This run uses the ASAP7 PDK with modified .lib files. The gates' delay, capacitance and power values were changed, so the results differ from those of the original ASAP7. The other PDK files (.lef, .gds, wire RC) are unchanged.

### src/rtl/uart_rx_intr.sv
`default_nettype none
// ============================================================================
//  Module      : uart_rx_intr
//  Description : 8N1 UART receiver that feeds a CPU level interrupt.
//                Each received byte is presented on rx_data and irr is raised
//                until the CPU acknowledges it with a rising edge on ack.
//                Framing errors and overruns are reported as 1-cycle pulses.
//                Optional macro UART_RX_MAJORITY_EN selects a 2-of-3 majority
//                vote around every sample point (decisions one cycle later).
//  Revision    : 1.0 - initial release
// ============================================================================
module uart_rx_intr #(
    parameter int CLKS_PER_BIT = 868
) (
    input  logic       clk,
    input  logic       reset,
    input  logic       rxd,
    input  logic       ack,
    output logic       irr,
    output logic [7:0] rx_data,
    output logic       frame_err,
    output logic       overrun
);

    localparam int CNT_W = $clog2(CLKS_PER_BIT);
    localparam int HALF  = CLKS_PER_BIT / 2;

    // The counter starts at 0 in the cycle after the falling edge is seen,
    // so the start sample (H-1 cycles after the edge) is at cnt == H-2.
    // With the majority vote the decision is taken one cycle later.
`ifdef UART_RX_MAJORITY_EN
    localparam logic [CNT_W-1:0] START_LAST = CNT_W'(HALF - 1);
`else
    localparam logic [CNT_W-1:0] START_LAST = CNT_W'(HALF - 2);
`endif
    // Every subsequent decision is one full bit period after the previous one.
    localparam logic [CNT_W-1:0] BIT_LAST = CNT_W'(CLKS_PER_BIT - 1);

    generate
        if (CLKS_PER_BIT < 8) begin : g_bad_clks_per_bit
            $error("uart_rx_intr: CLKS_PER_BIT must be >= 8");
        end
    endgenerate

    typedef enum logic [2:0] {
        IDLE  = 3'd0,
        START = 3'd1,
        DATA  = 3'd2,
        STOP  = 3'd3,
        BREAK = 3'd4
    } state_t;

    logic             rx_meta;
    logic             rxs;
    logic             bit_val;
    state_t           state;
    logic [CNT_W-1:0] cnt;
    logic [2:0]       bit_idx;
    logic [7:0]       shreg;
    logic             ack_q;
    logic             ack_rise;
    logic             start_tick;
    logic             bit_tick;
    logic             commit;

    // Two-flop synchroniser on the asynchronous serial pin; idles high.
    always_ff @(posedge clk) begin
        if (reset) begin
            rx_meta <= 1'b1;
            rxs     <= 1'b1;
        end else begin
            rx_meta <= rxd;
            rxs     <= rx_meta;
        end
    end

`ifdef UART_RX_MAJORITY_EN
    logic rxs_d1;
    logic rxs_d2;

    // Two cycles of synchronised history so the vote can see sample-1 and sample.
    always_ff @(posedge clk) begin
        if (reset) begin
            rxs_d1 <= 1'b1;
            rxs_d2 <= 1'b1;
        end else begin
            rxs_d1 <= rxs;
            rxs_d2 <= rxs_d1;
        end
    end

    // 2-of-3 vote of the line at sample-1, sample and sample+1.
    assign bit_val = (rxs_d2 & rxs_d1) | (rxs_d2 & rxs) | (rxs_d1 & rxs);
`else
    assign bit_val = rxs;
`endif

    assign ack_rise   = ack & ~ack_q;
    assign start_tick = (cnt == START_LAST);
    assign bit_tick   = (cnt == BIT_LAST);
    assign commit     = (state == STOP) && bit_tick && bit_val;

    // Receive FSM plus the interrupt/acknowledge handshake and status pulses.
    always_ff @(posedge clk) begin
        if (reset) begin
            state     <= IDLE;
            cnt       <= '0;
            bit_idx   <= 3'd0;
            shreg     <= 8'h00;
            ack_q     <= 1'b0;
            irr       <= 1'b0;
            rx_data   <= 8'h00;
            frame_err <= 1'b0;
            overrun   <= 1'b0;
        end else begin
            frame_err <= 1'b0;
            overrun   <= 1'b0;
            ack_q     <= ack;

            case (state)
                IDLE: begin
                    cnt <= '0;
                    if (!rxs) begin
                        state <= START;
                    end
                end

                START: begin
                    if (start_tick) begin
                        cnt <= '0;
                        if (bit_val) begin
                            // Line bounced back high: treat as a glitch.
                            state <= IDLE;
                        end else begin
                            bit_idx <= 3'd0;
                            state   <= DATA;
                        end
                    end else begin
                        cnt <= cnt + 1'b1;
                    end
                end

                DATA: begin
                    if (bit_tick) begin
                        cnt     <= '0;
                        shreg   <= {bit_val, shreg[7:1]};
                        bit_idx <= bit_idx + 3'd1;
                        if (bit_idx == 3'd7) begin
                            state <= STOP;
                        end
                    end else begin
                        cnt <= cnt + 1'b1;
                    end
                end

                STOP: begin
                    if (bit_tick) begin
                        cnt <= '0;
                        if (bit_val) begin
                            state <= IDLE;
                        end else begin
                            // Byte is discarded; wait for the line to recover.
                            frame_err <= 1'b1;
                            state     <= BREAK;
                        end
                    end else begin
                        cnt <= cnt + 1'b1;
                    end
                end

                BREAK: begin
                    cnt <= '0;
                    if (rxs) begin
                        state <= IDLE;
                    end
                end

                default: begin
                    cnt   <= '0;
                    state <= IDLE;
                end
            endcase

            // A commit wins over a coincident ack: the ack retires the old
            // byte and the new one becomes pending, so irr stays high.
            if (commit) begin
                rx_data <= shreg;
                irr     <= 1'b1;
                overrun <= irr & ~ack_rise;
            end else if (ack_rise) begin
                irr <= 1'b0;
            end
        end
    end

endmodule
`default_nettype wire

### config.mk
export PLATFORM = asap7
export DESIGN_NAME = uart_rx_intr
export DESIGN_NICKNAME = d
export VERILOG_FILES = /design/src/rtl/uart_rx_intr.sv
export SDC_FILE = /design/constraint.sdc
export NUM_CORES = 1
export LEC_CHECK = 0
export BUFFER_PORTS_ARGS = -buffer_cell BUFx2_ASAP7_75t_R
export CAP_MARGIN = 30
export CELL_PAD_IN_SITES_DETAIL_PLACEMENT = 1
export CELL_PAD_IN_SITES_GLOBAL_PLACEMENT = 2
export CORE_MARGIN = 2
export CORE_UTILIZATION = 35
export CORNER = TC
export CTS_BUF_LIST = BUFx4_ASAP7_75t_R
export CTS_CLUSTER_SIZE = 28
export DETAILED_ROUTE_END_ITERATION = 12
export GPL_TIMING_DRIVEN = 0
export HOLD_SLACK_MARGIN = 6.0
export PLACE_DENSITY = 0.76
export SYNTH_ARGS = -nofsm -noshare
export SYNTH_HDL_FRONTEND = slang
export SYNTH_SLANG_ARGS = --single-unit
export TC_NLDM_LIB_FILES = /design/modified/asap7sc7p5t_AO_RVT_TT_nldm_211120.lib /design/modified/asap7sc7p5t_INVBUF_RVT_TT_nldm_220122.lib /design/modified/asap7sc7p5t_OA_RVT_TT_nldm_211120.lib /design/modified/asap7sc7p5t_SIMPLE_RVT_TT_nldm_211120.lib /design/modified/asap7sc7p5t_SEQ_RVT_TT_nldm_220123.lib
### constraint.sdc
# times in ps, capacitances in fF
create_clock -name clk -period 460 [get_ports clk]
set_input_delay 92 -clock clk [delete_from_list [all_inputs] [get_ports clk]]
set_output_delay 92 -clock clk [all_outputs]
set_load 2 [all_outputs]
### asap7_excerpts/config.mk
# From asap7/config.mk (excerpt)
# The design's config.mk overrides what is set with ?=.
export DONT_USE_CELLS          = *x1p*_ASAP7* *xp*_ASAP7*
export DONT_USE_CELLS          += SDF* ICG*
export PLACE_DENSITY ?= 0.60
export MIN_ROUTING_LAYER       ?= M2
export MIN_CLK_ROUTING_LAYER   ?= M4
export MAX_ROUTING_LAYER       ?= M7
### asap7_excerpts/tech.lef
# From asap7/lef/asap7_tech_1x_201209.lef (excerpt)
LAYER M1
  TYPE ROUTING ;
  DIRECTION VERTICAL ;
  PITCH 0.036 ;
  WIDTH 0.018 ;
END M1
LAYER M2
  TYPE ROUTING ;
  DIRECTION HORIZONTAL ;
  WIDTH 0.018 ;
  PITCH 0.045 0.036 ;
END M2
LAYER M3
  TYPE ROUTING ;
  DIRECTION VERTICAL ;
  PITCH 0.036 ;
  WIDTH 0.018 ;
END M3
LAYER M4
  TYPE ROUTING ;
  DIRECTION HORIZONTAL ;
  PITCH 0.048 ;
  WIDTH 0.024 ;
END M4
LAYER M5
  TYPE ROUTING ;
  DIRECTION VERTICAL ;
  PITCH 0.048 ;
  WIDTH 0.024 ;
END M5
LAYER M6
  TYPE ROUTING ;
  DIRECTION HORIZONTAL ;
  PITCH 0.064 ;
  WIDTH 0.032 ;
END M6
LAYER M7
  TYPE ROUTING ;
  DIRECTION VERTICAL ;
  PITCH 0.064 ;
  WIDTH 0.032 ;
  TYPE ROUTING ;
  DIRECTION VERTICAL ;
END M7
# From asap7/lef/asap7sc7p5t_28_R_1x_220121a.lef (excerpt)
SITE asap7sc7p5t
  CLASS CORE ;
  SIZE 0.054 BY 0.270 ;
END asap7sc7p5t
### asap7_excerpts/setRC.tcl
# From asap7/setRC.tcl (excerpt)
# kohm/um and fF/um, for estimates until the routed wires are extracted.
set_layer_rc -layer M2 -resistance 4.62311E-02 -capacitance 1.84542E-01
set_layer_rc -layer M3 -resistance 3.63251E-02 -capacitance 1.53955E-01
set_layer_rc -layer M4 -resistance 2.03083E-02 -capacitance 1.89434E-01
set_layer_rc -layer M5 -resistance 1.93005E-02 -capacitance 1.71593E-01
set_layer_rc -layer M6 -resistance 1.18619E-02 -capacitance 1.76146E-01
set_layer_rc -layer M7 -resistance 1.25311E-02 -capacitance 1.47030E-01
set_wire_rc -signal -resistance 3.23151E-02 -capacitance 1.73323E-01
set_wire_rc -clock -resistance 5.13971E-02 -capacitance 1.44549E-01
### asap7_excerpts/modified/cells.lib
/* modified .lib (not the original values) */
/* An excerpt, not the whole library; the values are the modified ones that the flow read. Cells:
   for some kinds of gate, the type with the most total area after synthesis of the first run. It
   also covers part of the worst setup path after synthesis of the first run. Delay tables are given
   for some arcs of that path, cut to the rows and columns near its slews and loads. The other
   tables are samples, cut to their first index points. Units and nominal conditions, the same in
   each file, are given once. Other cells, attributes and tables are omitted. */
/* /design/modified/asap7sc7p5t_AO_RVT_TT_nldm_211120.lib (modified) */
library (asap7sc7p5t_AO_RVT_TT_nldm_211120) {
  delay_model : table_lookup;
  capacitive_load_unit (1,ff);
  leakage_power_unit : "1pW";
  time_unit : "1ps";
  voltage_unit : "1V";
  nom_voltage : 0.7;
  lu_table_template (delay_template_7x7_x1) {
    variable_1 : input_net_transition;
    variable_2 : total_output_net_capacitance;
  }
  cell (AOI21x1_ASAP7_75t_R) {
    area : 0.11664;
    leakage_power () {
      value : 102.837;
    }
    pin (Y) {
      direction : output;
      function : "(!A1 * !B) + (!A2 * !B)";
      timing () {
        related_pin : "A1";
        timing_sense : negative_unate;
        timing_type : combinational;
        cell_rise (delay_template_7x7_x1) {
          index_1 ("5, 10");
          index_2 ("0.36, 0.72");
          values ( \
            "10.6089, 12.593", \
            "12.2283, 14.1935" \
          );
        }
      }
    }
    pin (A1) {
      direction : input;
      capacitance : 1.60203;
      rise_capacitance : 1.58232;
      fall_capacitance : 1.60203;
    }
    pin (A2) {
      direction : input;
      capacitance : 1.38714;
      rise_capacitance : 1.38714;
      fall_capacitance : 1.38595;
    }
    pin (B) {
      direction : input;
      capacitance : 1.63349;
      rise_capacitance : 1.63349;
      fall_capacitance : 1.63066;
    }
  }
}
/* /design/modified/asap7sc7p5t_INVBUF_RVT_TT_nldm_220122.lib (modified) */
library (asap7sc7p5t_INVBUF_RVT_TT_nldm_211120) {
  lu_table_template (delay_template_7x7_x1) {
    variable_1 : input_net_transition;
    variable_2 : total_output_net_capacitance;
  }
  cell (BUFx2_ASAP7_75t_R) {
    area : 0.0729;
    leakage_power () {
      value : 140.519;
    }
    pin (Y) {
      direction : output;
      function : "A";
      timing () {
        related_pin : "A";
        timing_sense : positive_unate;
        timing_type : combinational;
        cell_rise (delay_template_7x7_x1) {
          index_1 ("5, 10");
          index_2 ("1.44, 2.88, 5.76");
          values ( \
            "14.3968, 17.2155, 22.2949", \
            "15.9081, 18.6676, 23.84" \
          );
        }
      }
    }
    pin (A) {
      direction : input;
      capacitance : 0.699905;
      rise_capacitance : 0.699905;
      fall_capacitance : 0.699841;
    }
  }
  cell (INVx1_ASAP7_75t_R) {
    area : 0.04374;
    leakage_power () {
      value : 55.2515;
    }
    pin (Y) {
      direction : output;
      function : "!A";
      timing () {
        related_pin : "A";
        timing_sense : negative_unate;
        timing_type : combinational;
        cell_rise (delay_template_7x7_x1) {
          index_1 ("5, 10");
          index_2 ("0.72, 1.44");
          values ( \
            "7.80508, 11.1206", \
            "9.83028, 13.126" \
          );
        }
      }
    }
    pin (A) {
      direction : input;
      capacitance : 0.768711;
      rise_capacitance : 0.768711;
      fall_capacitance : 0.768362;
    }
  }
}
/* /design/modified/asap7sc7p5t_OA_RVT_TT_nldm_211120.lib (modified) */
library (asap7sc7p5t_OA_RVT_TT_nldm_211120) {
  lu_table_template (delay_template_7x7_x1) {
    variable_1 : input_net_transition;
    variable_2 : total_output_net_capacitance;
  }
  power_lut_template (power_template_7x7_x1) {
    variable_1 : input_transition_time;
    variable_2 : total_output_net_capacitance;
  }
  cell (OA211x2_ASAP7_75t_R) {
    area : 0.11664;
    leakage_power () {
      value : 218.655;
    }
    pin (Y) {
      direction : output;
      function : "(A1 * B * C) + (A2 * B * C)";
      internal_power () {
        related_pin : "C";
        when : "(!A1 * A2 * B)";
        rise_power (power_template_7x7_x1) {
          index_1 ("5, 10");
          index_2 ("1.44, 2.88, 5.76");
          values ( \
            "0.122242, 0.126257, 0.131388", \
            "0.120962, 0.125068, 0.13055" \
          );
        }
      }
    }
    pin (A1) {
      direction : input;
      capacitance : 0.629639;
      rise_capacitance : 0.623229;
      fall_capacitance : 0.629639;
    }
    pin (A2) {
      direction : input;
      capacitance : 0.666811;
      rise_capacitance : 0.66648;
      fall_capacitance : 0.666811;
    }
    pin (B) {
      direction : input;
      capacitance : 0.508017;
      rise_capacitance : 0.508017;
      fall_capacitance : 0.499938;
    }
    pin (C) {
      direction : input;
      capacitance : 0.521746;
      rise_capacitance : 0.521746;
      fall_capacitance : 0.510654;
    }
  }
  cell (OA21x2_ASAP7_75t_R) {
    area : 0.10206;
    pin (Y) {
      direction : output;
      function : "(A1 * B) + (A2 * B)";
      timing () {
        related_pin : "A1";
        timing_sense : positive_unate;
        timing_type : combinational;
        cell_fall (delay_template_7x7_x1) {
          index_1 ("40, 80");
          index_2 ("1.44, 2.88, 5.76");
          values ( \
            "31.2716, 34.6635, 40.2789", \
            "37.9271, 41.5351, 47.3399" \
          );
        }
      }
    }
    pin (A1) {
      direction : input;
      capacitance : 0.715542;
      rise_capacitance : 0.705817;
      fall_capacitance : 0.715542;
    }
    pin (A2) {
      direction : input;
      capacitance : 0.754509;
      rise_capacitance : 0.753262;
      fall_capacitance : 0.754509;
    }
    pin (B) {
      direction : input;
      capacitance : 0.738724;
      rise_capacitance : 0.738724;
      fall_capacitance : 0.728993;
    }
  }
}
/* /design/modified/asap7sc7p5t_SIMPLE_RVT_TT_nldm_211120.lib (modified) */
library (asap7sc7p5t_SIMPLE_RVT_TT_nldm_211120) {
  lu_table_template (delay_template_7x7_x1) {
    variable_1 : input_net_transition;
    variable_2 : total_output_net_capacitance;
  }
  power_lut_template (power_template_7x7_x1) {
    variable_1 : input_transition_time;
    variable_2 : total_output_net_capacitance;
  }
  cell (AND3x1_ASAP7_75t_R) {
    area : 0.08748;
    leakage_power () {
      value : 163.231;
    }
    pin (Y) {
      direction : output;
      function : "(A * B * C)";
      timing () {
        related_pin : "A";
        timing_sense : positive_unate;
        timing_type : combinational;
        cell_rise (delay_template_7x7_x1) {
          index_1 ("5, 10");
          index_2 ("0.72, 1.44, 2.88");
          values ( \
            "15.9893, 18.7505, 23.4726", \
            "16.9353, 19.731, 24.3988" \
          );
        }
      }
    }
    pin (A) {
      direction : input;
      capacitance : 0.760784;
      rise_capacitance : 0.759942;
      fall_capacitance : 0.760784;
    }
    pin (B) {
      direction : input;
      capacitance : 0.713389;
      rise_capacitance : 0.713389;
      fall_capacitance : 0.69802;
    }
    pin (C) {
      direction : input;
      capacitance : 0.712454;
      rise_capacitance : 0.712454;
      fall_capacitance : 0.695667;
    }
  }
  cell (NAND2x1_ASAP7_75t_R) {
    area : 0.08748;
    leakage_power () {
      value : 85.7614;
    }
    pin (Y) {
      direction : output;
      function : "(!A) + (!B)";
      timing () {
        related_pin : "A";
        timing_sense : negative_unate;
        timing_type : combinational;
        cell_rise (delay_template_7x7_x1) {
          index_1 ("5, 10, 20");
          index_2 ("0.72, 1.44, 2.88");
          values ( \
            "14.3204, 18.411, 26.3895", \
            "16.6876, 20.9125, 28.8644", \
            "21.736, 25.8812, 33.9316" \
          );
        }
      }
      internal_power () {
        related_pin : "B";
        rise_power (power_template_7x7_x1) {
          index_1 ("5, 10, 20");
          index_2 ("0.72, 1.44, 2.88");
          values ( \
            "0.133788, 0.13911, 0.14342", \
            "0.128524, 0.132694, 0.137517", \
            "0.123317, 0.12649, 0.131296" \
          );
        }
      }
    }
    pin (A) {
      direction : input;
      capacitance : 1.31694;
      rise_capacitance : 1.31694;
      fall_capacitance : 1.26878;
    }
    pin (B) {
      direction : input;
      capacitance : 1.31714;
      rise_capacitance : 1.31516;
      fall_capacitance : 1.31714;
    }
  }
  cell (NOR2x1_ASAP7_75t_R) {
    area : 0.08748;
    leakage_power () {
      value : 82.0628;
    }
    pin (Y) {
      direction : output;
      function : "(!A * !B)";
    }
    pin (A) {
      direction : input;
      capacitance : 1.13154;
      rise_capacitance : 1.08903;
      fall_capacitance : 1.13154;
    }
    pin (B) {
      direction : input;
      capacitance : 1.14941;
      rise_capacitance : 1.14941;
      fall_capacitance : 1.14662;
    }
  }
  cell (NOR3x1_ASAP7_75t_R) {
    area : 0.16038;
    pin (Y) {
      direction : output;
      function : "(!A * !B * !C)";
      timing () {
        related_pin : "C";
        timing_sense : negative_unate;
        timing_type : combinational;
        cell_rise (delay_template_7x7_x1) {
          index_1 ("40, 80");
          index_2 ("0.72, 1.44");
          values ( \
            "20.3504, 24.0297", \
            "24.401, 28.8416" \
          );
        }
      }
    }
    pin (A) {
      direction : input;
      capacitance : 1.4869;
      rise_capacitance : 1.4869;
      fall_capacitance : 1.48342;
    }
    pin (B) {
      direction : input;
      capacitance : 1.44438;
      rise_capacitance : 1.38648;
      fall_capacitance : 1.44438;
    }
    pin (C) {
      direction : input;
      capacitance : 1.39578;
      rise_capacitance : 1.33176;
      fall_capacitance : 1.39578;
    }
  }
  cell (OR2x2_ASAP7_75t_R) {
    area : 0.08748;
    leakage_power () {
      value : 162.201;
    }
    pin (Y) {
      direction : output;
      function : "(A) + (B)";
      timing () {
        related_pin : "A";
        timing_sense : positive_unate;
        timing_type : combinational;
        cell_fall (delay_template_7x7_x1) {
          index_1 ("40, 80");
          index_2 ("1.44, 2.88");
          values ( \
            "39.2578, 43.5068", \
            "47.6349, 52.1351" \
          );
        }
      }
    }
    pin (A) {
      direction : input;
      capacitance : 0.729672;
      rise_capacitance : 0.71346;
      fall_capacitance : 0.729672;
    }
    pin (B) {
      direction : input;
      capacitance : 0.7499;
      rise_capacitance : 0.7499;
      fall_capacitance : 0.748165;
    }
  }
  cell (OR4x2_ASAP7_75t_R) {
    area : 0.11664;
    pin (Y) {
      direction : output;
      function : "(A) + (B) + (C) + (D)";
      timing () {
        related_pin : "D";
        timing_sense : positive_unate;
        timing_type : combinational;
        cell_fall (delay_template_7x7_x1) {
          index_1 ("10, 20");
          index_2 ("5.76, 11.52");
          values ( \
            "72.0918, 86.8327", \
            "74.3807, 89.1228" \
          );
        }
      }
    }
    pin (A) {
      direction : input;
      capacitance : 0.855723;
      rise_capacitance : 0.855723;
      fall_capacitance : 0.854261;
    }
    pin (B) {
      direction : input;
      capacitance : 0.794271;
      rise_capacitance : 0.777396;
      fall_capacitance : 0.794271;
    }
    pin (C) {
      direction : input;
      capacitance : 0.789587;
      rise_capacitance : 0.773201;
      fall_capacitance : 0.789587;
    }
    pin (D) {
      direction : input;
      capacitance : 0.814663;
      rise_capacitance : 0.796946;
      fall_capacitance : 0.814663;
    }
  }
  cell (OR5x1_ASAP7_75t_R) {
    area : 0.11664;
    pin (Y) {
      direction : output;
      function : "(A) + (B) + (C) + (D) + (E)";
      timing () {
        related_pin : "E";
        timing_sense : positive_unate;
        timing_type : combinational;
        cell_fall (delay_template_7x7_x1) {
          index_1 ("10, 20, 40");
          index_2 ("2.88, 5.76, 11.52");
          values ( \
            "71.7544, 86.3437, 111.574", \
            "74.0716, 88.6585, 113.912", \
            "78.0494, 92.6345, 117.878" \
          );
        }
      }
    }
    pin (A) {
      direction : input;
      capacitance : 0.743992;
      rise_capacitance : 0.743992;
      fall_capacitance : 0.742028;
    }
    pin (B) {
      direction : input;
      capacitance : 0.67632;
      rise_capacitance : 0.659745;
      fall_capacitance : 0.67632;
    }
    pin (C) {
      direction : input;
      capacitance : 0.673929;
      rise_capacitance : 0.656878;
      fall_capacitance : 0.673929;
    }
    pin (D) {
      direction : input;
      capacitance : 0.674836;
      rise_capacitance : 0.658139;
      fall_capacitance : 0.674836;
    }
    pin (E) {
      direction : input;
      capacitance : 0.728559;
      rise_capacitance : 0.710653;
      fall_capacitance : 0.728559;
    }
  }
  cell (XOR2x2_ASAP7_75t_R) {
    area : 0.16038;
    leakage_power () {
      value : 210.58;
    }
    pin (Y) {
      direction : output;
      function : "(A * !B) + (!A * B)";
      timing () {
        related_pin : "A";
        timing_sense : positive_unate;
        timing_type : combinational;
        when : "!B";
        cell_rise (delay_template_7x7_x1) {
          index_1 ("5, 10, 20");
          index_2 ("1.44, 2.88");
          values ( \
            "30.0125, 35.1025", \
            "31.5842, 36.6707", \
            "34.4984, 39.5612" \
          );
        }
      }
    }
    pin (A) {
      direction : input;
      capacitance : 0.920837;
      rise_capacitance : 0.839147;
      fall_capacitance : 0.920837;
    }
    pin (B) {
      direction : input;
      capacitance : 0.972031;
      rise_capacitance : 0.972031;
      fall_capacitance : 0.964337;
    }
  }
}
/* /design/modified/asap7sc7p5t_SEQ_RVT_TT_nldm_220123.lib (modified) */
library (asap7sc7p5t_SEQ_RVT_TT_nldm_220123) {
  lu_table_template (delay_template_7x7) {
    variable_1 : input_net_transition;
    variable_2 : total_output_net_capacitance;
  }
  power_lut_template (passive_power_template_7x1) {
    variable_1 : input_transition_time;
  }
  cell (DFFHQNx1_ASAP7_75t_R) {
    area : 0.2916;
    leakage_power () {
      value : 337.713;
    }
    pin (QN) {
      direction : output;
      function : "IQN";
      timing () {
        related_pin : "CLK";
        timing_sense : non_unate;
        timing_type : rising_edge;
        cell_fall (delay_template_7x7) {
          index_1 ("5, 10, 20");
          index_2 ("2.88, 5.76, 11.52");
          values ( \
            "67.1972, 81.3632, 104.883", \
            "69.1787, 83.3452, 106.859", \
            "72.9079, 87.0779, 110.6" \
          );
        }
      }
    }
    pin (CLK) {
      direction : input;
      capacitance : 0.507968;
      rise_capacitance : 0.50768;
      fall_capacitance : 0.507968;
      internal_power () {
        when : "(!D * !QN)";
        fall_power (passive_power_template_7x1) {
          index_1 ("5, 10");
          values ( \
            "0.545145, 0.541885" \
          );
        }
      }
    }
    pin (D) {
      direction : input;
      capacitance : 0.59794;
      rise_capacitance : 0.59794;
      fall_capacitance : 0.594605;
    }
    ff (IQN,IQNN) {
      clocked_on : "CLK";
      next_state : "!D";
    }
  }
}
(results with the modified .lib)
======== Yosys cells after proc, flatten, opt, wreduce, memory -nomap -nowiden ========
Cells that the tools add are included.
operators by class
  reduce and logical (&&, ||, !) cells .... 11
  add/subtract/negate cells ............... 2
  equal/unequal tests ..................... 14
  multiplexer cells ....................... 19
  bitwise logic cells ..................... 7
operators with widths
  cell                   number
  $mux 3                 10
  $mux 10                2
  $pmux 10 s2            1
  $pmux 3 s5             1
  $ne 2x2->1 const B     7
  $add 10x1->10 const B  1
  $eq 10x10->1 const B   1
  $eq 10x9->1 const B    1
  $eq 3x2->1 const B     2
  $eq 3x3->1 const B     2
  $pmux 3 s2             1
  $reduce_and 6->1       1
  $not 1->1              5
  $reduce_and 4->1       1
  $reduce_bool 2->1      2
  $reduce_or 2->1        2
  $add 3x1->3 const B    1
  $eq 3x1->1 const B     1
  $logic_not 3->1        1
  $mux 1                 3
  $reduce_or 3->1        1
  $and 1x1->1            2
  $logic_and 1x1->1      2
  $mux 2                 1
  $reduce_and 2->1       1
storage, ports and cells
  input bits .............................. 4
  flip-flop bits (word level) ............. 38
  output and inout port bits .............. 11
  word-level logic and storage cells ...... 64

======== Depth between registers and ports, before layout ========
Gate-level depths: netlist of the first run.
  depth in word-level cells ............... 5
  depth in mapped cells ................... 8
  mapped depth without buffers ............ 6

======== Worst setup path before layout of the first run ========
Ideal clock, no wire load.
  kind .................................... register to register
  from .................................... register cnt[0]
  to ...................................... register state[0]
  required time ........................... 438.0 ps
  data arrival time ....................... 349.7 ps
  cell stages (with the launch flop) ...... 7
  setup slack ............................. 88.4 ps
  library setup time ...................... 22.0 ps
  path through ............................ DFFHQNx1 -> OR2x2 -> OR5x1 -> OA21x2 -> OR4x2 -> NOR3x1 -> OR2x2
between the ends
  word-level cells in the longest chain between the ends .. 3
  elaborated cells between the ends (all ways) .. 6
RTL lines
  what                                         line     source
  from (decl)                                  57       logic [CNT_W-1:0] cnt;
  from (signal assigned)                       139      cnt <= cnt + 1'b1;
  from (signal assigned)                       152      cnt <= cnt + 1'b1;
  from (signal assigned)                       167      cnt <= cnt + 1'b1;
  $eq 10x10->1 or $eq 10x9->1 (tied branches)  100, 99
  $ne 2x2->1 (no source line)                  n/a
  $reduce_and 6->1 (no source line) *          n/a
  to (signal assigned)                         106      state <= IDLE;
  to (signal assigned)                         124      state <= START;
  to (signal assigned)                         133      state <= IDLE;
  to (decl)                                    56       state_t state;
Every way passes the cells marked *; elsewhere a longest branch is shown, timed or not.
A chain may end at the register's enable or synchronous reset.

======== Worst setup path after layout of the first run ========
  from .................................... register cnt[0]
  to ...................................... register cnt[9]
between the ends
  word-level cells in the longest chain between the ends .. 3
  elaborated cells between the ends (all ways) .. 6
RTL lines
  what                                         line           source
  $add 10x1->10, or another cell as far along  139, 152, 167
  $mux 10, on equally long branches            129, 144, 157
  $pmux 10 s2 *                                120            case (state)
Marked as above.

======== Cells and area after synthesis of the first run, for the excerpt's cell types ========
instances and area
  library cell     number  area (µm²)
  DFFHQNx1         38      11.081
  NAND2x1          28      2.449
  OA211x2          19      2.216
  INVx1            29      1.268
  AND3x1           11      0.962
  OR2x2            9       0.787
  XOR2x2           3       0.481
  AOI21x1          4       0.467
  OA21x2           4       0.408
  BUFx2            5       0.364
  NOR2x1           3       0.262
  OR4x2            2       0.233
  OR5x1            2       0.233
  NOR3x1           1       0.160
  other types (9)  32      3.047
  all cells        190     24.422

======== Worst setup path after synthesis of the first run, arc by arc ========
Ideal clock, no wire load.
start of the path
  kind .................................... register to register
  clock arrival at the launching flip-flop .. 0.0 ps
arcs
  library cell  timing arc  transitions  input transition (ps)  output load (fF)  arc delay (ps)
  DFFHQNx1      CLK->QN     rise->fall   0.0                    4.73              74.3
  OR2x2         A->Y        fall->fall   53.1                   2.05              43.8
  OR5x1         E->Y        fall->fall   17.6                   3.36              75.9
  OA21x2        A1->Y       fall->fall   42.7                   1.57              32.0
  OR4x2         D->Y        fall->fall   12.1                   6.86              75.4
  NOR3x1        C->Y        fall->rise   44.5                   0.71              20.8
  OR2x2         A->Y        rise->rise   21.4                   0.60              27.4
at the end point
  data arrival time ....................... 349.7 ps
  required time ........................... 438.0 ps
  setup slack ............................. 88.4 ps

(results with the modified .lib)
==> results of run 1 <==
## kinds of logic after synthesis
group / after synthesis / synth area share, %
simple gates: 75 / 28.2
flops: 38 / 45.4
buf+inv: 38 / 8.12
compound gates: 36 / 16.4
xor+xnor: 3 / 1.97
## layout by cell type (no fill, tap or decap), types with 3 or more instances in the layout
| cell | netlist | layout |
|---|---|---|
| DFFHQNx1 | 38 | 38 |
| INVx1 | 29 | 30 |
| NAND2x1 | 28 | 28 |
| OA211x2 | 19 | 19 |
| BUFx2 | 5 | 18 |
| AND3x1 | 11 | 11 |
| OR2x2 | 9 | 9 |
| OR3x1 | 8 | 8 |
| AND2x2 | 6 | 6 |
| AO21x1 | 5 | 5 |
| BUFx4 | 0 | 5 |
| BUFx3 | 4 | 4 |
| AOI21x1 | 4 | 4 |
| OA21x2 | 4 | 4 |
| NOR2x1 | 3 | 3 |
| XOR2x2 | 3 | 3 |
| OAI21x1 | 3 | 3 |
## worst max-delay path: stages, from the launching register on
cell and delay [ps]:
DFFHQNx1 86, OR4x1 74, OR3x1 60, OR3x1 57, OR2x2 41, XOR2x2 47, AND2x2 15
## synthesized netlist by cell type
master    number  share of area (%)
DFFHQNx1      38                 45
NAND2x1       28                 10
OR4x2          2               0.96
INVx1         29                5.2
XOR2x2         3                2.0
BUFx2          5                1.5
AO32x1         1               0.48
OA211x2       19                9.1
OR4x1          2               0.84
OR5x1          2               0.96
NOR2x1         3                1.1
AND3x1        11                3.9
BUFx3          4                1.4
OAI21x1        3                1.4
AOI21x1        4                1.9
NOR3x1         1               0.66
NAND3x1        1               0.66
AO21x1         5                1.8
OR2x2          9                3.2
AND2x2         6                2.1
OA21x2         4                1.7
AND4x1         2               0.84
OR3x1          8                2.9
## area by class of cell
type / count / area [µm²] / area share, %
buffer: 9 / 0.714 / 2.57
clock inverter: 3 / 0.190 / 0.681
sequential: 38 / 11.1 / 39.8
timing repair buffer: 13 / 0.948 / 3.41
multi-input combinational: 114 / 11.4 / 40.8
tap: 60 / 1.75 / 6.29
clock buffer: 5 / 0.510 / 1.83
inverter: 29 / 1.27 / 4.56
## layer usage
layer,share of wire (%),up-vias,global-route usage (%)
M1,-,667,-
M2,44,835,8.07
M3,48,40,7.10
M4,5.8,13,1.45
M5,1.9,0,1.21
M6,0,0,0
M7,0,-,0
## power by group through the flow
| stage | combinational, mW | sequential [mW] | clock (mW) |
|---|---|---|---|
| finish | 0.0637 | 0.106 | 0.0573 |
| global route | 0.0675 | 0.107 | 0.0616 |
| CTS | 0.0637 | 0.106 | 0.0586 |
| detailed placement | 0.0635 | 0.110 | 0 |
| global placement | 0.0622 | 0.110 | 0 |
| floorplan | 0.0572 | 0.109 | 0 |
## state kept, by name (all words and copies together) (netlist names)
| name | count |
|---|---|
| ack_q | 1 |
| bit_idx | 3 |
| bit_val | 1 |
| cnt | 10 |
| frame_err | 1 |
| irr | 1 |
| overrun | 1 |
| rx_data | 8 |
| rx_meta | 1 |
| shreg | 8 |
| state | 3 |
## stage by stage
step / util, % / hold slack [ps] / std cells / total power [mW]
after floorplan: - / 58.3 / 190 / 0.166
after global placement: 40.5 / 59.0 / 263 / 0.172
after detailed placement: 40.5 / 60.2 / 263 / 0.173
after CTS: 41.6 / 52.0 / 271 / 0.228
after global routing: 41.6 / 50.9 / 271 / 0.236
final: 41.6 / 52.4 / 271 / 0.227
## worst paths after layout
kind,to,cells after the start,from
worst min register to register,bit_val,1,rx_meta
worst max-delay path,cnt[9],6,cnt[0]
worst max register to register,cnt[9],6,cnt[0]
worst min-delay path,ack_q,2,ack
==> flow_summary_export.csv, run 1 <==
group,metric,value,unit
final_layout,fillers,425,
placed_design,dp_slack,69.5,ps
timing,fin_setup_tns,0,ps
pwr,pwr_density_cell,8170,nW/µm²
run,max_cap_violations,0,
clock_network,clock-root-buffer,"BUFx4",
detailed_routing,dr.pass1.iters,3,
placed_design,detailed_place_hpwl,326,µm
timing,min_period,392,ps
setup_path,cp.required,497,ps
outcome,status,"complete, no violations",
timing,slew-limit-headroom,75.8,%
floorplan,start_util,36.5,%
floorplan,num_rows,30,
clock_network,cts_max_level,2,
pwr,combinationalPowerShare,28.0,%
pwr,ir_worst_vdd,1.79,mV
timing,post-route-period-util,85.3,%
detailed_routing,routedWlPerCell,1.59,µm
detailed_routing,routed_via_density,5.74,
timing,setup_slack,67.7,ps
global_routing,overflow,0,
detailed_routing,drtAntennaViolNets,0,
global_routing,grt_max_degree,13,
floorplan,dieArea,153,µm²
final_layout,nNetsFinal,214,
final_layout,layout-area-overhead-vs-synth,13.9,%
synthesis,syn-num-nets,194,
floorplan,ios,15,
setup_path,crit_type,"reg2reg",
clock_network,cts.path.max_buffers,2,
detailed_routing,wl_m2,191,µm
synthesis,netlist_area,24.4,µm²
detailed_routing,drtIter0Drc,34,
clock_network,post_cts_resized,0,
setup_path,crit_path_start_kind,"register",
synthesis,synth-seq-area-share,45.4,%
clock_network,clk_pin_slew,21,ps
final_layout,n_antenna_cell,0,
synthesis,synth-seq-cells,38,
clock_network,clock-sinks,38,
timing,grt_setup_unrepaired,"false",
synthesis,avgSynthCellArea,0.129,µm²
timing,hold_viol_final,0,
timing,setup_viol,0,
clock_network,ctsHoldBuffers,0,
detailed_routing,vias,1555,
setup_path,critPathArrivalTime,429,ps
final_layout,drive_gt1_share,34.1,%
clock_network,clk_latency,48,ps
timing,max_freq,2550,MHz
synthesis,synth_warnings,1,
pwr,p_switching,0.0809,mW
clock_network,postCtsSetupRepairBufs,0,
synthesis,syn-instance-count,190,
clock_network,cts_tree,"done",
detailed_routing,wl_m3,206,µm
final_layout,design_area,27.8,µm²
clock_network,cts_buffers,5,
pwr,p_clk_share,25.2,%
placed_design,gp_congestion,0.529,
worst_hold_path,hold_path.class,"in2reg",
timing,worst_slew_pin_slew,77.4,ps
detailed_routing,wl_m4,25,µm
global_routing,first_global_vias,1560,
pwr,p_leak,32.0,nW
global_routing,grt_usage,3.66,%
global_routing,grt_pass1_wl,719,µm
placed_design,place.port_buffers,13,
pwr,internal-power,0.146,mW
floorplan,die_h,12.4,µm
pwr,swShare,35.6,%
placed_design,placed_area,27.1,µm²
floorplan,core,66.9,µm²
setup_path,regToRegSetupSlack,68,ps
detailed_routing,drc_errors,0,
pwr,p_seq_share,46.7,%
synthesis,synth_cell_type_count,23,
timing,finalMaxSlewViolations,0,
timing,fin_skew,3.08,ps
floorplan,die_w,12.4,µm
setup_path,worst_setup_path_end_kind,"register",
setup_path,crit_fanout,6,
detailed_routing,drt-total-wl,432,µm
Note: power is estimated with default switching activity, not from simulation.
==> run 2, diff against run 1 <==
- PLACE_DENSITY: 0.76 -> 0.79
- clock period: 460 -> 310 ps (I/O delays scaled with it)
(results with the modified .lib)
==> flow_summary_export.csv, run 2 (same netlist as run 1, synthesis figures left out) <==
group,metric,value,unit
setup_path,crit_path_start_kind,"register",
worst_hold_path,hold_path_depth,2,
final_layout,layout_commonest_cell,"DFFHQNx1",
floorplan,dieArea,153,µm²
pwr,ir_worst_vdd,3.01,mV
timing,fin_setup_tns,-847,ps
setup_path,timing.rr.end,"state[1]",
final_layout,layout-area-overhead-vs-synth,24.1,%
setup_path,regToRegStartpoint,"cnt[0]",
worst_hold_path,worstHoldStart,"ack",
placed_design,detailed_place_hpwl,307,µm
floorplan,die_h,12.4,µm
final_layout,n_antenna_cell,0,
clock_network,cts_buffers,5,
timing,max_freq,2830,MHz
clock_network,cts_tree,"done",
timing,min_period,353,ps
final_layout,nNetsFinal,229,
clock_network,clock-root-buffer,"BUFx4",
global_routing,grt_usage,3.83,%
clock_network,clk_pin_slew,21,ps
setup_path,worst_setup_path_end_kind,"register",
floorplan,num_rows,30,
detailed_routing,drt-total-wl,439,µm
detailed_routing,vias,1635,
run,max_cap_violations,0,
setup_path,critPathArrivalTime,389,ps
floorplan,core,66.9,µm²
outcome,status,"complete, but fails checks",
final_layout,final_cell_mix,"37 x DFFHQNx1, 30 x INVx1, 20 x NAND2x1",
placed_design,gp_congestion,0.520,
detailed_routing,drc_errors,0,
detailed_routing,routed_via_density,5.72,
clock_network,clock-sinks,38,
final_layout,largest_reg_flops,10,
final_layout,drive_gt1_share,42.9,%
timing,hold_viol_final,0,
final_layout,top_register,"cnt",
global_routing,first_global_vias,1615,
placed_design,place.port_buffers,13,
clock_network,cts.path.max_buffers,2,
floorplan,ios,15,
clock_network,cts_max_level,2,
timing,worst_slew_pin_slew,73.7,ps
timing,fin_skew,2.87,ps
detailed_routing,dr.pass1.iters,4,
floorplan,die_w,12.4,µm
detailed_routing,drtIter0Drc,44,
floorplan,start_util,36.5,%
timing,setup_viol,34,
setup_path,regToRegSetupSlack,-43,ps
worst_hold_path,min_to,"ack_q",
setup_path,cp.required,346,ps
worst_hold_path,hold_path.class,"in2reg",
pwr,pwr_density_cell,11600,nW/µm²
clock_network,clk_latency,48,ps
global_routing,overflow,0,
timing,hold-worst-slack,23.4,ps
timing,slew-limit-headroom,77.0,%
detailed_routing,routedWlPerCell,1.53,µm
timing,finalMaxSlewViolations,0,
setup_path,reg2regPathDepth,7,
global_routing,grt_max_degree,13,
pwr,power,0.350,mW
final_layout,largestRegisters,"cnt (10), rx_data (8), shreg (8)",
detailed_routing,drtAntennaViolNets,0,
setup_path,crit_fanout,6,
outcome,failed_checks,"setup timing",
timing,setup_slack,-42.8,ps
setup_path,crit_type,"reg2reg",
pwr,p_leak,38.1,nW
timing,post-route-period-util,114,%
global_routing,grt_pass1_wl,751,µm
timing,grt_setup_unrepaired,"true",
[run 2: changes by cell type in the layout (fill, tap and decap cells not counted), moves of 2 or more]
cell and delta:
BUFx12f +2, BUFx2 -2, BUFx3 +11, BUFx6f +3
NAND2x1 -8, NAND2x2 +8
[run 2: how the worst max path moves through the flow]
stage	end	start	cells past startpoint
after global placement	cnt[9]	cnt[0]	6
after floorplan	cnt[9]	cnt[0]	6
after CTS	state[1]	cnt[0]	7
after detailed placement	cnt[9]	cnt[0]	6
after global routing	state[1]	cnt[0]	7
final	state[1]	cnt[0]	7
[run 2: through the flow]
step                      cell area [µm²]  setup WS, ps  cells  util, %
after floorplan                      24.8         -59.4    190        -
after global placement               27.5         -74.7    263     41.0
after detailed placement             27.5         -77.5    263     41.0
after CTS                            30.0         -48.9    283     44.9
after global routing                 30.3         -49.1    286     45.3
final                                30.3         -42.8    286     45.3
[run 2: power breakdown]
| group | total [mW] | switching [mW] | leakage, nW | internal (mW) |
|---|---|---|---|---|
| logic | 0.108 | 0.0606 | 25.0 | 0.0476 |
| registers | 0.157 | 0.00816 | 12.3 | 0.149 |
| clock network | 0.0848 | 0.0538 | 0.781 | 0.0310 |
[run 2: critical path: stages (launching register included)]
cell and delay (ps):
DFFHQNx2 81, OR2x2 40, OR5x1 64, OA21x2 31, OR4x2 75, BUFx3 25, OAI21x1 7, AND2x2 16
[run 2: area by class of cell]
class	instances	area (µm²)
Buffer	8	0.919
Sequential cell	38	11.1
Clock buffer	5	0.510
Timing Repair Buffer	29	2.64
Clock inverter	3	0.175
Multi-Input combinational cell	114	11.9
Tap cell	60	1.75
Inverter	29	1.27
Fill cell	448	36.6
[run 2: what timing repair did]
item                                    in CTS  in global routing
pin swaps                                   15                  8
endpoints found under the setup margin      34                 34
hold buffers                                 0                  0
setup buffers                               13                  3
hold endpoints to repair                     0                  0
gates resized for setup                     11                  0
[run 2: routing by layer]
| layer | vias up | track usage [%] | wire [µm] | part of all wire, % |
|---|---|---|---|---|
| M5 | 0 | 1.43 | 11 | 2.5 |
| M1 | 697 | - | - | - |
| M3 | 57 | 7.36 | 209 | 48 |
| M4 | 14 | 1.32 | 27 | 6.2 |
| M7 | - | 0 | 0 | 0 |
| M2 | 867 | 8.53 | 191 | 44 |
| M6 | 0 | 0 | 0 | 0 |
==> run 3, diff against run 2 <==
- CTS_BUF_LIST: BUFx4_ASAP7_75t_R -> BUFx8_ASAP7_75t_R
(results with the modified .lib)
==> flow_summary_export.csv, run 3 (same netlist as run 1, synthesis figures left out) <==
group,metric,value,unit
outcome,status,"complete, but fails checks",
outcome,failed_checks,"setup timing",
setup_path,path_common_cell,"BUFx3",
detailed_routing,dr.pass1.iters,4,
pwr,p_seq_share,40.3,%
clock_network,clk_pin_slew,14,ps
worst_hold_path,worstHoldStart,"ack",
final_layout,largestRegisters,"cnt (10), rx_data (8), shreg (8)",
floorplan,dieArea,153,µm²
setup_path,critPathArrivalTime,387,ps
timing,setup_viol,34,
detailed_routing,drtAntennaViolNets,0,
setup_path,max_stage_delay,75,ps
timing,min_period,357,ps
floorplan,core,66.9,µm²
timing,fin_setup_tns,-963,ps
worst_hold_path,hold_path.class,"in2reg",
clock_network,cts.path.max_buffers,2,
setup_path,worst_path_max_delay_cell,"OR4x2",
global_routing,overflow,0,
run,max_cap_violations,0,
pwr,swShare,32.3,%
floorplan,ios,15,
setup_path,crit_path_start_kind,"register",
timing,fin_skew,2.65,ps
clock_network,cts_tree,"done",
placed_design,detailed_place_hpwl,307,µm
final_layout,layout_commonest_cell,"DFFHQNx1",
setup_path,crit_type,"reg2reg",
placed_design,gp_congestion,0.520,
setup_path,crit_fanout,6,
timing,post-route-period-util,115,%
detailed_routing,routedWlPerCell,1.53,µm
detailed_routing,drtIter0Drc,56,
clock_network,cts_buffers,5,
pwr,combinationalPowerShare,28.1,%
floorplan,die_w,12.4,µm
pwr,pwr_density_cell,12600,nW/µm²
detailed_routing,drc_errors,0,
clock_network,cts_max_level,2,
setup_path,regToRegStartpoint,"cnt[0]",
clock_network,clock-sinks,38,
pwr,p_leak,39.5,nW
clock_network,clock-root-buffer,"BUFx8",
final_layout,design_area,31.0,µm²
final_layout,n_antenna_cell,0,
setup_path,critPathLaunch,"cnt[0]",
timing,slew-limit-headroom,77.2,%
clock_network,clk_latency,42,ps
final_layout,nNetsFinal,232,
floorplan,start_util,36.5,%
floorplan,num_rows,30,
detailed_routing,vias,1630,
final_layout,drive_gt1_share,43.7,%
placed_design,placed_area,27.5,µm²
setup_path,worstPathCellList,"BUFx3 -> OR2x2 -> OR5x1 -> OA21x2 -> OR4x2 -> BUFx3 -> OAI21x1 -> AND2x2",
global_routing,grt_pass1_wl,758,µm
global_routing,grt_max_degree,13,
final_layout,fillers,441,
detailed_routing,drt-total-wl,442,µm
global_routing,first_global_vias,1653,
floorplan,die_h,12.4,µm
pwr,p_clk_share,31.6,%
timing,finalMaxSlewViolations,0,
timing,max_freq,2800,MHz
placed_design,place.port_buffers,13,
timing,hold_viol_final,0,
setup_path,worst_setup_path_end_kind,"register",
global_routing,grt_usage,3.89,%
final_layout,largest_reg_flops,10,
pwr,internal-power,0.266,mW
pwr,p_switching,0.126,mW
final_layout,top_register,"cnt",
final_layout,layout-area-overhead-vs-synth,27.1,%
timing,hold-worst-slack,32.4,ps
pwr,ir_worst_vdd,2.71,mV
setup_path,cp.required,339,ps
detailed_routing,routed_via_density,5.64,
timing,worst_slew_pin_slew,73.1,ps
timing,setup_slack,-47.4,ps
timing,grt_setup_unrepaired,"true",
final_layout,final_cell_mix,"38 x DFFHQNx1, 29 x INVx1, 20 x NAND2x1",
[run 3: cell type report]
type | count | area (µm²) | area share (%)
tap | 60 | 1.75 | 5.64
inverter | 29 | 1.27 | 4.09
clock buffer | 6 | 1.05 | 3.38
buffer | 8 | 0.919 | 2.96
clock inverter | 2 | 0.131 | 0.423
timing repair buffer | 32 | 2.90 | 9.35
multi-input combinational | 114 | 11.9 | 38.5
sequential | 38 | 11.1 | 35.7
[run 3: path summary, 6_finish.rpt]
kind	endpoint	slack, ps	cells after the start
setup / recovery	state[1]	-47	8
hold / removal	ack_q	32	2
setup reg to reg	state[1]	-47	8
hold reg to reg	bit_val	58	1
[run 3: repair_timing]
action	in CTS	in global routing
gates resized for setup	10	0
pin swaps	15	7
cloned	0	0
setup buffers	15	4
endpoints found under the setup margin	34	34
hold buffers	0	0
[run 3: metrics by stage]
step / power (mW) / cells / utilization, % / setup WS (ps)
after floorplan: 0.248 / 190 / - / -59.4
after global placement: 0.257 / 263 / 41.0 / -74.7
after detailed placement: 0.258 / 263 / 41.0 / -77.5
after CTS: 0.390 / 285 / 45.9 / -53.4
after global routing: 0.405 / 289 / 46.4 / -55.5
final: 0.392 / 289 / 46.4 / -47.4
[run 3: power by group through the flow]
stage	Clock (mW)	Sequential, mW	Combinational [mW]
final	0.124	0.158	0.110
after global routing	0.130	0.158	0.116
after CTS	0.126	0.158	0.105
after detailed placement	0	0.163	0.0950
after global placement	0	0.163	0.0942
after floorplan	0	0.162	0.0861
[run 3: routing by layer]
layer	global-route usage [%]	wire length, µm	vias to the layer above
M1	-	-	703
M2	8.44	199	878
M3	7.52	212	36
M4	1.63	20	13
M5	1.35	9	0
M6	0	0	0
M7	0	0	-
[run 3: worst max-delay path, delay by kind of cell (launching register included)]
| kind | cells | cell delay, ps |
|---|---|---|
| buf+inv | 2 | 49 |
| simple gates | 4 | 186 |
| compound gates | 2 | 38 |
| flops | 1 | 70 |
